`config.mk`:
```
export PLATFORM = asap7
export DESIGN_NAME = im_pim_alloc
export DESIGN_NICKNAME = d
export VERILOG_FILES = /design/src/rtl/im_pim_alloc.sv
export SDC_FILE = /design/constraint.sdc
export NUM_CORES = 1
export LEC_CHECK = 0
export ABC_AREA = 1
export BUFFER_PORTS_ARGS = -buffer_cell BUFx4_ASAP7_75t_R
export CAP_MARGIN = 40
export CORE_ASPECT_RATIO = 1.25
export CORE_MARGIN = 2
export CORE_UTILIZATION = 40
export CORNER = BC
export CTS_BUF_LIST = BUFx8_ASAP7_75t_R BUFx16f_ASAP7_75t_R
export CTS_CLUSTER_SIZE = 40
export DETAILED_ROUTE_END_ITERATION = 8
export GPL_TIMING_DRIVEN = 0
export RECOVER_POWER = 50
export SETUP_SLACK_MARGIN = 50.0
export SLEW_MARGIN = 20
export SYNTH_ARGS = -nofsm -noshare
export SYNTH_HDL_FRONTEND = slang
export SYNTH_SLANG_ARGS = --single-unit
export TNS_END_PERCENT = 5
```
`constraint.sdc`:
```
# times in ps, capacitances in fF
create_clock -name clk -period 450 [get_ports clk]
set_input_delay 22.5 -clock clk [delete_from_list [all_inputs] [get_ports clk]]
set_output_delay 22.5 -clock clk [all_outputs]
set_load 0.5 [all_outputs]
```
`src/rtl/im_pim_alloc.sv`:
```
// Parallel iterative matching allocator between the IM virtual circuits and the central modules.
// Matches persist in a registered crossbar until the owning VC pulses rel.
module im_pim_alloc #(
    parameter int VCN  = 2,
    parameter int CMN  = 2,
    parameter int SN   = 2,
    parameter int ITER = 2,
    parameter int MODE = 0
) (
    input  logic                      clk,
    input  logic                      rst,
    input  logic [VCN-1:0][SN-1:0]    req,
    input  logic [CMN-1:0][SN-1:0]    cms,
    input  logic [VCN-1:0]            rel,
    output logic [VCN-1:0]            ack,
    output logic [CMN-1:0][VCN-1:0]   cfg,
    output logic                      busy
);

    localparam int VW = (VCN > 1) ? $clog2(VCN) : 1;
    localparam int CW = (CMN > 1) ? $clog2(CMN) : 1;
    localparam int NW = (ITER > 1) ? $clog2(ITER) : 1;

    typedef enum logic {ST_IDLE, ST_ITER} state_e;

    state_e                    state_q, state_d;
    logic [NW-1:0]             cnt_q, cnt_d;
    logic [CMN-1:0][VCN-1:0]   cfg_q, cfg_d;
    logic [CMN-1:0][VW-1:0]    gptr_q, gptr_d;
    logic [VCN-1:0][CW-1:0]    aptr_q, aptr_d;

    logic [VCN-1:0]            vcMatched;
    logic [CMN-1:0]            cmMatched;
    logic [CMN-1:0][VCN-1:0]   elig, grant, accept;
    logic                      anyElig, anyAccept;

    always_comb begin
        vcMatched = '0;
        cmMatched = '0;
        for (int j = 0; j < CMN; j++) begin
            cmMatched[j] = |cfg_q[j];
            for (int i = 0; i < VCN; i++) begin
                vcMatched[i] = vcMatched[i] | cfg_q[j][i];
            end
        end
    end

    // A releasing VC sits out this cycle so its row can clear cleanly.
    always_comb begin
        elig = '0;
        for (int j = 0; j < CMN; j++) begin
            for (int i = 0; i < VCN; i++) begin
                elig[j][i] = !vcMatched[i] && !cmMatched[j] && !rel[i] &&
                             ((MODE == 0) ? (|req[i]) : (|(req[i] & ~cms[j])));
            end
        end
        anyElig = |elig;
    end

    always_comb begin
        logic [VW-1:0] vIdx;
        logic          found;
        grant = '0;
        vIdx  = '0;
        found = 1'b0;
        for (int j = 0; j < CMN; j++) begin
            found = 1'b0;
            for (int k = 0; k < VCN; k++) begin
                vIdx = VW'((int'(gptr_q[j]) + k) % VCN);
                if (!found && elig[j][vIdx]) begin
                    grant[j][vIdx] = 1'b1;
                    found          = 1'b1;
                end
            end
        end
    end

    always_comb begin
        logic [CW-1:0] cIdx;
        logic          found;
        accept = '0;
        cIdx   = '0;
        found  = 1'b0;
        for (int i = 0; i < VCN; i++) begin
            found = 1'b0;
            for (int k = 0; k < CMN; k++) begin
                cIdx = CW'((int'(aptr_q[i]) + k) % CMN);
                if (!found && grant[cIdx][i]) begin
                    accept[cIdx][i] = 1'b1;
                    found           = 1'b1;
                end
            end
        end
        anyAccept = |accept;
    end

    // Only first-iteration accepts move the pointers, which keeps PIM starvation-free.
    always_comb begin
        gptr_d = gptr_q;
        aptr_d = aptr_q;
        if (state_q == ST_ITER && cnt_q == '0) begin
            for (int j = 0; j < CMN; j++) begin
                for (int i = 0; i < VCN; i++) begin
                    if (accept[j][i]) begin
                        gptr_d[j] = VW'((i + 1) % VCN);
                        aptr_d[i] = CW'((j + 1) % CMN);
                    end
                end
            end
        end
    end

    always_comb begin
        state_d = state_q;
        cnt_d   = cnt_q;
        for (int j = 0; j < CMN; j++) begin
            cfg_d[j] = cfg_q[j] & ~rel;
        end
        case (state_q)
            ST_IDLE: begin
                if (anyElig) begin
                    state_d = ST_ITER;
                    cnt_d   = '0;
                end
            end
            ST_ITER: begin
                cfg_d = cfg_d | accept;
                if (int'(cnt_q) == ITER - 1 || !anyAccept) begin
                    state_d = ST_IDLE;
                end else begin
                    cnt_d = cnt_q + 1'b1;
                end
            end
            default: state_d = ST_IDLE;
        endcase
    end

    always_ff @(posedge clk or posedge rst) begin
        if (rst) begin
            state_q <= ST_IDLE;
            cnt_q   <= '0;
            cfg_q   <= '0;
            gptr_q  <= '0;
            aptr_q  <= '0;
        end else begin
            state_q <= state_d;
            cnt_q   <= cnt_d;
            cfg_q   <= cfg_d;
            gptr_q  <= gptr_d;
            aptr_q  <= aptr_d;
        end
    end

    assign ack  = vcMatched;
    assign cfg  = cfg_q;
    assign busy = (state_q == ST_ITER);

endmodule

```
`asap7_excerpts/config.mk`:
```
# Excerpt of asap7/config.mk
# A value set with ?= is a default, which the design's own settings replace.
export DONT_USE_CELLS          = *x1p*_ASAP7* *xp*_ASAP7*
export DONT_USE_CELLS          += SDF* ICG*
export IO_PLACER_H             ?= M4
export IO_PLACER_V             ?= M5
export PLACE_DENSITY ?= 0.60
export MIN_ROUTING_LAYER       ?= M2
export MIN_CLK_ROUTING_LAYER   ?= M4
export MAX_ROUTING_LAYER       ?= M7
```
`asap7_excerpts/tech.lef`:
```
# Excerpt of asap7/lef/asap7_tech_1x_201209.lef
LAYER M2
  TYPE ROUTING ;
  DIRECTION HORIZONTAL ;
  WIDTH 0.018 ;
  PITCH 0.045 0.036 ;
END M2
LAYER M3
  TYPE ROUTING ;
  DIRECTION VERTICAL ;
  PITCH 0.036 ;
  WIDTH 0.018 ;
END M3
LAYER M4
  TYPE ROUTING ;
  DIRECTION HORIZONTAL ;
  PITCH 0.048 ;
  WIDTH 0.024 ;
END M4
LAYER M5
  TYPE ROUTING ;
  DIRECTION VERTICAL ;
  PITCH 0.048 ;
  WIDTH 0.024 ;
END M5
LAYER M6
  TYPE ROUTING ;
  DIRECTION HORIZONTAL ;
  PITCH 0.064 ;
  WIDTH 0.032 ;
END M6
LAYER M7
  TYPE ROUTING ;
  DIRECTION VERTICAL ;
  PITCH 0.064 ;
  WIDTH 0.032 ;
  TYPE ROUTING ;
  DIRECTION VERTICAL ;
END M7
# Excerpt of asap7/lef/asap7sc7p5t_28_R_1x_220121a.lef
SITE asap7sc7p5t
  CLASS CORE ;
  SIZE 0.054 BY 0.270 ;
END asap7sc7p5t
```
`asap7_excerpts/setRC.tcl`:
```
# Excerpt of asap7/setRC.tcl
# kohm/um and fF/um, for estimates until the routed wires are extracted.
set_layer_rc -layer M2 -resistance 4.62311E-02 -capacitance 1.84542E-01
set_layer_rc -layer M3 -resistance 3.63251E-02 -capacitance 1.53955E-01
set_layer_rc -layer M4 -resistance 2.03083E-02 -capacitance 1.89434E-01
set_layer_rc -layer M5 -resistance 1.93005E-02 -capacitance 1.71593E-01
set_layer_rc -layer M6 -resistance 1.18619E-02 -capacitance 1.76146E-01
set_layer_rc -layer M7 -resistance 1.25311E-02 -capacitance 1.47030E-01
set_wire_rc -signal -resistance 3.23151E-02 -capacitance 1.73323E-01
set_wire_rc -clock -resistance 5.13971E-02 -capacitance 1.44549E-01
```
`asap7_excerpts/cells.lib`:
```
/* Excerpt of the cell library that the flow read, with its values unchanged. Cells: for some kinds
   of gate, the type with the most total area after synthesis. Some cells of the worst setup path
   after synthesis are included. Delay tables are given for some arcs of that path. All files have
   the units and conditions of the first. Other cells, attributes and tables are omitted. */
/* asap7/lib/NLDM/asap7sc7p5t_AO_RVT_FF_nldm_211120.lib.gz */
library (asap7sc7p5t_AO_RVT_FF_nldm_211120) {
  delay_model : table_lookup;
  capacitive_load_unit (1,ff);
  leakage_power_unit : "1pW";
  time_unit : "1ps";
  voltage_unit : "1V";
  nom_temperature : 0;
  nom_voltage : 0.77;
  operating_conditions (PVT_0P77V_0C) {
    process : 1;
    temperature : 0;
    voltage : 0.77;
  }
  cell (AO21x2_ASAP7_75t_R) {
    area : 0.10206;
    leakage_power () {
      value : 117.924;
    }
    pin (Y) {
      direction : output;
      function : "(A1 * A2) + (B)";
    }
    pin (A1) {
      direction : input;
      capacitance : 0.619635;
    }
    pin (A2) {
      direction : input;
      capacitance : 0.635558;
    }
    pin (B) {
      direction : input;
      capacitance : 0.635811;
    }
  }
}
/* asap7/lib/NLDM/asap7sc7p5t_INVBUF_RVT_FF_nldm_220122.lib.gz */
library (asap7sc7p5t_INVBUF_RVT_FF_nldm_211120) {
  lu_table_template (delay_template_7x7_x1) {
    variable_1 : input_net_transition;
    variable_2 : total_output_net_capacitance;
  }
  cell (INVx1_ASAP7_75t_R) {
    area : 0.04374;
    leakage_power () {
      value : 32.6162;
    }
    pin (Y) {
      direction : output;
      function : "!A";
    }
    pin (A) {
      direction : input;
      capacitance : 0.683716;
    }
  }
  cell (INVx2_ASAP7_75t_R) {
    area : 0.05832;
    pin (Y) {
      direction : output;
      function : "!A";
      timing () {
        related_pin : "A";
        timing_sense : negative_unate;
        timing_type : combinational;
        cell_fall (delay_template_7x7_x1) {
          index_1 ("5, 10, 20, 40, 80, 160, 320");
          index_2 ("1.44, 2.88, 5.76, 11.52, 23.04, 46.08, 92.16");
          values ( \
            "4.47426, 6.20442, 9.5891, 16.3103, 29.6125, 56.3383, 109.688", \
            "5.5889, 7.70026, 11.1566, 17.8942, 31.1912, 57.9566, 111.218", \
            "7.02784, 9.84565, 14.151, 21.0103, 34.3626, 60.9401, 114.352", \
            "8.81972, 12.6278, 18.3764, 26.9845, 40.8532, 67.3162, 120.692", \
            "10.8972, 15.9492, 23.5895, 35.3561, 52.8341, 80.2448, 133.61", \
            "13.0908, 19.7824, 30.0078, 45.5245, 69.041, 104.484, 160.105", \
            "14.6247, 23.7224, 37.5652, 58.4144, 90.0868, 136.842, 207.862" \
          );
        }
      }
    }
    pin (A) {
      direction : input;
      capacitance : 1.32045;
    }
  }
}
/* asap7/lib/NLDM/asap7sc7p5t_SIMPLE_RVT_FF_nldm_211120.lib.gz */
library (asap7sc7p5t_SIMPLE_RVT_FF_nldm_250407) {
  lu_table_template (delay_template_7x7) {
    variable_1 : input_net_transition;
    variable_2 : total_output_net_capacitance;
  }
  cell (NAND2x1_ASAP7_75t_R) {
    area : 0.08748;
    pin (Y) {
      direction : output;
      function : "(!A) + (!B)";
      timing () {
        related_pin : "A";
        timing_sense : negative_unate;
        timing_type : combinational;
        cell_rise (delay_template_7x7) {
          index_1 ("5, 10, 20, 40, 80, 160, 320");
          index_2 ("0.72, 1.44, 2.88, 5.76, 11.52, 23.04, 46.08");
          values ( \
            "7.75494, 9.7572, 13.6493, 21.2951, 36.4812, 66.7706, 127.311", \
            "9.39398, 11.4082, 15.3268, 23.0008, 38.2052, 68.507, 129.047", \
            "12.2943, 14.6909, 18.764, 26.4519, 41.6977, 72.0438, 132.584", \
            "16.4925, 19.5726, 24.8797, 33.49, 48.736, 79.0879, 139.679", \
            "22.6271, 26.6672, 33.6571, 44.9163, 62.784, 93.2773, 153.858", \
            "31.9254, 37.2873, 46.4897, 61.2265, 84.8613, 121.191, 182.38", \
            "47.13, 54.009, 65.6682, 85.2453, 116.418, 164.373, 238.201" \
          );
        }
      }
    }
    pin (A) {
      direction : input;
      capacitance : 1.07898;
    }
    pin (B) {
      direction : input;
      capacitance : 1.08055;
    }
  }
  cell (NAND3x1_ASAP7_75t_R) {
    area : 0.16038;
    cell_leakage_power : 109.163;
    leakage_power () {
      value : 109.163;
    }
    pin (Y) {
      direction : output;
      function : "(!A) + (!B) + (!C)";
    }
    pin (A) {
      direction : input;
      capacitance : 1.42068;
    }
    pin (B) {
      direction : input;
      capacitance : 1.38196;
    }
    pin (C) {
      direction : input;
      capacitance : 1.33341;
    }
  }
  cell (NOR2x1_ASAP7_75t_R) {
    area : 0.08748;
    cell_leakage_power : 45.8729;
    leakage_power () {
      value : 45.8729;
    }
    pin (Y) {
      direction : output;
      function : "(!A * !B)";
      timing () {
        related_pin : "A";
        timing_sense : negative_unate;
        timing_type : combinational;
        cell_fall (delay_template_7x7) {
          index_1 ("5, 10, 20, 40, 80, 160, 320");
          index_2 ("0.72, 1.44, 2.88, 5.76, 11.52, 23.04, 46.08");
          values ( \
            "6.96654, 8.75091, 12.1944, 18.948, 32.341, 59.0431, 112.399", \
            "8.47459, 10.2766, 13.7406, 20.5226, 33.9263, 60.629, 113.963", \
            "10.7685, 13.0528, 16.8839, 23.7075, 37.1277, 63.8568, 117.242", \
            "13.8616, 16.8677, 21.8466, 29.9675, 43.6113, 70.3589, 123.718", \
            "18.0619, 21.9238, 28.4973, 39.1519, 55.9191, 83.3349, 136.721", \
            "23.8376, 28.8276, 37.3514, 51.4132, 73.4674, 107.691, 162.808", \
            "31.9482, 38.4618, 49.5851, 67.7862, 96.8577, 141.957, 211.3" \
          );
        }
      }
    }
    pin (A) {
      direction : input;
      capacitance : 1.08944;
    }
    pin (B) {
      direction : input;
      capacitance : 1.10419;
    }
  }
}
/* asap7/lib/NLDM/asap7sc7p5t_SEQ_RVT_FF_nldm_220123.lib */
library (asap7sc7p5t_SEQ_RVT_FF_nldm_220123) {
  cell (DFFASRHQNx1_ASAP7_75t_R) {
    area : 0.37908;
    leakage_power () {
      value : 190.671;
    }
    pin (QN) {
      direction : output;
      function : "IQN";
    }
    pin (CLK) {
      direction : input;
      capacitance : 0.503152;
    }
    pin (D) {
      direction : input;
      capacitance : 0.623429;
    }
    pin (RESETN) {
      direction : input;
      capacitance : 0.802909;
    }
    pin (SETN) {
      direction : input;
      capacitance : 1.16446;
    }
    ff (IQN,IQNN) {
      clear : "!SETN";
      clocked_on : "CLK";
      next_state : "!D";
      preset : "!RESETN";
    }
  }
}
```
The excerpt's cells in the synthesized netlist
{ "synth_cells_by_type": {"columns": ["cell_type", "count", "total_area_um2"], "rows": [
  ["DFFASRHQNx1", 10, 3.791],
  ["NOR2x1", 10, 0.875],
  ["NAND3x1", 5, 0.802],
  ["INVx1", 11, 0.481],
  ["NAND2x1", 5, 0.437],
  ["AO21x2", 4, 0.408],
  ["INVx2", 3, 0.175],
  ["other types (13)", 28, 3.864],
  ["all cells", 76, 10.833]
]} }

Worst setup path after synthesis, arc by arc
OpenSTA, ideal clock, no wires.
{ "synth_path_start": {"path_type": "reg-to-reg", "launch_clk_at_ps": 0.0} }
{ "synth_path_arcs": {"columns": ["cell_type", "arc", "edge_in_out", "in_slew_ps", "fanout", "output_load_fF", "arc_delay_ps", "out_arrival_ps"], "rows": [
  ["DFFASRHQNx1", "CLK->QN", "rise->fall", 0.0, 4, 5.06, 52.5, 52.5],
  ["NAND2x1", "A->Y", "fall->rise", 37.1, 2, 2.40, 22.3, 74.8],
  ["NOR2x1", "A->Y", "rise->fall", 25.8, 2, 3.64, 20.2, 95.0],
  ["NAND2x2", "B->Y", "fall->rise", 25.4, 3, 2.91, 14.1, 109.1],
  ["INVx2", "A->Y", "rise->fall", 16.8, 1, 1.09, 5.9, 115.1],
  ["NOR2x1", "A->Y", "fall->rise", 6.7, 1, 2.22, 11.2, 126.3],
  ["NAND2x2", "B->Y", "rise->fall", 21.0, 3, 2.37, 9.3, 135.7],
  ["NOR2x1", "B->Y", "fall->rise", 12.0, 1, 0.63, 7.4, 143.1],
  ["AO21x2", "B->Y", "rise->rise", 10.0, 1, 0.62, 12.1, 155.2]
]} }
{ "synth_path_end": {"arrival_ps": 155.2, "t_required_ps": 435.4, "setup_slack_ps": 280.2} }

==> impl_metrics.csv <==
group,metric,value,unit
worst_setup_path,cp_num_cells,8,
detailed_routing,ant_nets,0,
clock_network,clock-sinks,10,
floorplan,placementRows,20,
detailed_routing,vias,687,
timing,min_period,177,ps
clock_network,h-tree-depth,1,
synth,yosys.cell_types.count,20,
pwr,power_frac_clock,17.5,%
clock_network,clock-root-buffer,"BUFx8",
synth,yosysSeqAreaShare,35.0,%
worst_setup_path,crit_arrival,197,ps
pwr,irDropWorstVdd,0.00672,V
final_layout,area_growth,34.1,%
worst_setup_path,rr_worst_depth,8,
floorplan,placeableCoreArea,24.8,um^2
worst_setup_path,cpMostUsedCell,"NOR2x1",
timing,max_freq,5650,MHz
worst_setup_path,cpLargestDelayFamily,"simple AND/OR/NAND/NOR gates",
global_routing,grt_max_degree,11,
detailed_routing,drc_errors,0,
worst_setup_path,cp_cell_sequence,"NAND2x1 > NOR2x1 > NAND2x2 > INVx2 > NOR2x1 > NAND2x2 > NOR2x1 > AO21x2",
timing,finalHoldWorstSlack,2.72,ps
timing,worst_slack,273,ps
place,dpl_cell_area,13.8,um^2
synth,yosys_register_bits,10,
pwr,p_int,174,uW
place,place_ws,272,ps
worst_setup_path,criticalPathCategory,"reg -> reg",
clock_network,numCtsBuffers,3,
clock_network,cts_hold_buf,0,
place,detailed_place_hpwl,171,um
worst_setup_path,cp_max_fo,4,
pwr,p_sw_share,42.6,%
final_layout,drive_gt1_share,36.9,%
floorplan,die_w,8.65,um
final_layout,final_nets,116,
synth,synthesis.yosys.warnings,1,
timing,min_period_over_period,39.4,%
worst_setup_path,crit_path_top_delay_cell,"DFFASRHQNx1",
clock_network,cts_setup_buffers,0,
hold_path,holdPathStages,2,
clock_network,insertion_delay,32,ps
detailed_routing,drtIter0Drc,17,
timing,tightest_slew,61.4,ps
clock_network,clock_path_buffers,2,
global_routing,grtUsageTotal,2.99,%
worst_setup_path,r2r_slack,273,ps
run_status,status,"completed",
synth,syn_inst,76,
worst_setup_path,endpoint_kind,"flop",
detailed_routing,vias_per_cell,4.80,
floorplan,fp.dieArea,85.0,um^2
clock_network,clkTransAtPathRegs,8,ps
place,gp_congestion,0.487,
global_routing,grt_pass1_wl,318,um
synth,syn-mean-instance-area,0.143,um^2
pwr,combPwrFrac,55.2,%
pwr,powerDensity,20900,nW/um^2
global_routing,grt_pass1_vias,683,
worst_setup_path,cp_slowest_stage_delay,55,ps
timing,rsz0062_at_grt,"false",
pwr,seqPwrFrac,27.3,%
timing,slew_headroom,80.8,%
run,cap_violations,0,
detailed_routing,dr.pass1.iters,2,
detailed_routing,routed_wl,195,um
final_layout,stdcell_area,14.5,um^2
detailed_routing,wl_per_cell,1.36,um
timing,finalHoldViolCount,0,
clock_network,cts_tree,"done",
floorplan,die_h,9.82,um
clock_network,cts_resized,0,
timing,setup_violations,0,
timing,fin_worst_skew,0.754,ps
final_layout,antenna_cells,0,
pwr,finalPower,303,uW
global_routing,overflow,0,
timing,finalMaxSlewViolations,0,
hold_path,hp-class,"in -> reg",
worst_setup_path,crit_buf_inv,1,
worst_setup_path,cp.required,469,ps
place,port_buffers,14,
worst_setup_path,start_kind,"flop",
timing,setup-tns-final,0,ps
pwr,p_leak,7.19,nW
floorplan,initial_core_util,43.7,%
pwr,net-switching-power,129,uW
floorplan,io_pins,19,
synth,syn-cell-area,10.8,um^2
-- final timing paths --
check                                       from                    end
max                             cfg[2]$_DFF_PP0_      cnt_q$_DFFE_PP0P_
min                                       rel[0]       cfg[2]$_DFF_PP0_
max reg2reg                     cfg[2]$_DFF_PP0_      cnt_q$_DFFE_PP0P_
min reg2reg                gptr_q[0]$_DFFE_PP0P_  gptr_q[0]$_DFFE_PP0P_
max in group asynchronous                    rst  gptr_q[0]$_DFFE_PP0P_
min in group asynchronous                    rst       cfg[3]$_DFF_PP0_
-- power groups by stage --
stage	combinational, mW	clock [mW]	sequential [mW]
after floorplan	0.134	0	0.0808
after global placement	0.169	0	0.0833
after detailed placement	0.170	0	0.0835
after CTS	0.170	0.0535	0.0830
after global routing	0.175	0.0550	0.0843
final	0.167	0.0529	0.0827
-- synthesized netlist by cell type --
| library cell | instances | share of area, % |
|---|---|---|
| NOR2x2 | 2 | 2.7 |
| AO21x2 | 4 | 3.8 |
| NAND3x1 | 5 | 7.4 |
| NOR2x1 | 10 | 8.1 |
| AND2x2 | 1 | 0.81 |
| DFFASRHQNx1 | 10 | 35 |
| INVx1 | 11 | 4.4 |
| OA21x2 | 2 | 1.9 |
| NOR3x1 | 4 | 5.9 |
| OAI21x1 | 1 | 1.1 |
| TIEHIx1 | 1 | 0.40 |
| AOI21x1 | 3 | 3.2 |
| NAND2x1 | 5 | 4.0 |
| OAI22x1 | 2 | 2.7 |
| NAND3x2 | 1 | 2.7 |
| AND2x4 | 2 | 2.7 |
| AO21x1 | 2 | 1.6 |
| NAND2x2 | 5 | 6.7 |
| INVx2 | 3 | 1.6 |
| AOI211x1 | 2 | 3.2 |
-- cells in the final DEF (no fill, tap or decap), drive strengths merged, types with 3 or more instances in the layout --
cell type	netlist	layout
AND2	3	3
TIEHI	1	10
NOR2	12	12
AO21	6	6
NAND2	10	10
AOI21	3	3
DFFASRHQN	10	10
BUF	0	18
NOR3	4	4
INV	14	14
NAND3	6	6
-- state kept, by name, indices dropped and copies added, names as in the netlist --
signal	cells
aptr_q	2
busy	1
cfg	4
cnt_q	1
gptr_q	2
-- routing by layer --
| layer | up-vias | track usage, % | wire, um |
|---|---|---|---|
| M1 | 285 | - | - |
| M2 | 364 | 5.82 | 77 |
| M3 | 22 | 5.59 | 92 |
| M4 | 16 | 1.27 | 12 |
| M5 | 0 | 2.05 | 12 |
| M6 | 0 | 0 | 0 |
| M7 | - | 0 | 0 |
-- layout make-up --
class | count | area (um^2)
Sequential cell | 10 | 3.79
Multi-Input combinational cell | 51 | 6.34
Tie cell | 10 | 0.437
Clock buffer | 4 | 0.700
Inverter | 14 | 0.656
Timing Repair Buffer | 14 | 1.43
Fill cell | 147 | 10.3
Tap cell | 40 | 1.17
-- worst register-to-register path, delay by kind of cell, from the launching register on --
kind	cells	stage delay [ps]
and+or+nand+nor	6	90
DFF	1	55
AOI/OAI and AO/OA	1	12
buffers and inverters	1	6
-- cell families after synthesis --
kind of cell | share of synthesized area, %
flops | 35.0
compound gates | 17.5
other cells | 0.404
simple gates | 41.0
buf+inv | 6.06
-- stage by stage --
stage          instances  utilization [%]
4_1_cts              143             58.6
3_5_place_dp         139             55.8
5_1_grt              143             58.6
6_report             143             58.6
3_3_place_gp         139             55.8
2_1_floorplan         85                -
No activity file was read; power rests on OpenSTA's default activity.
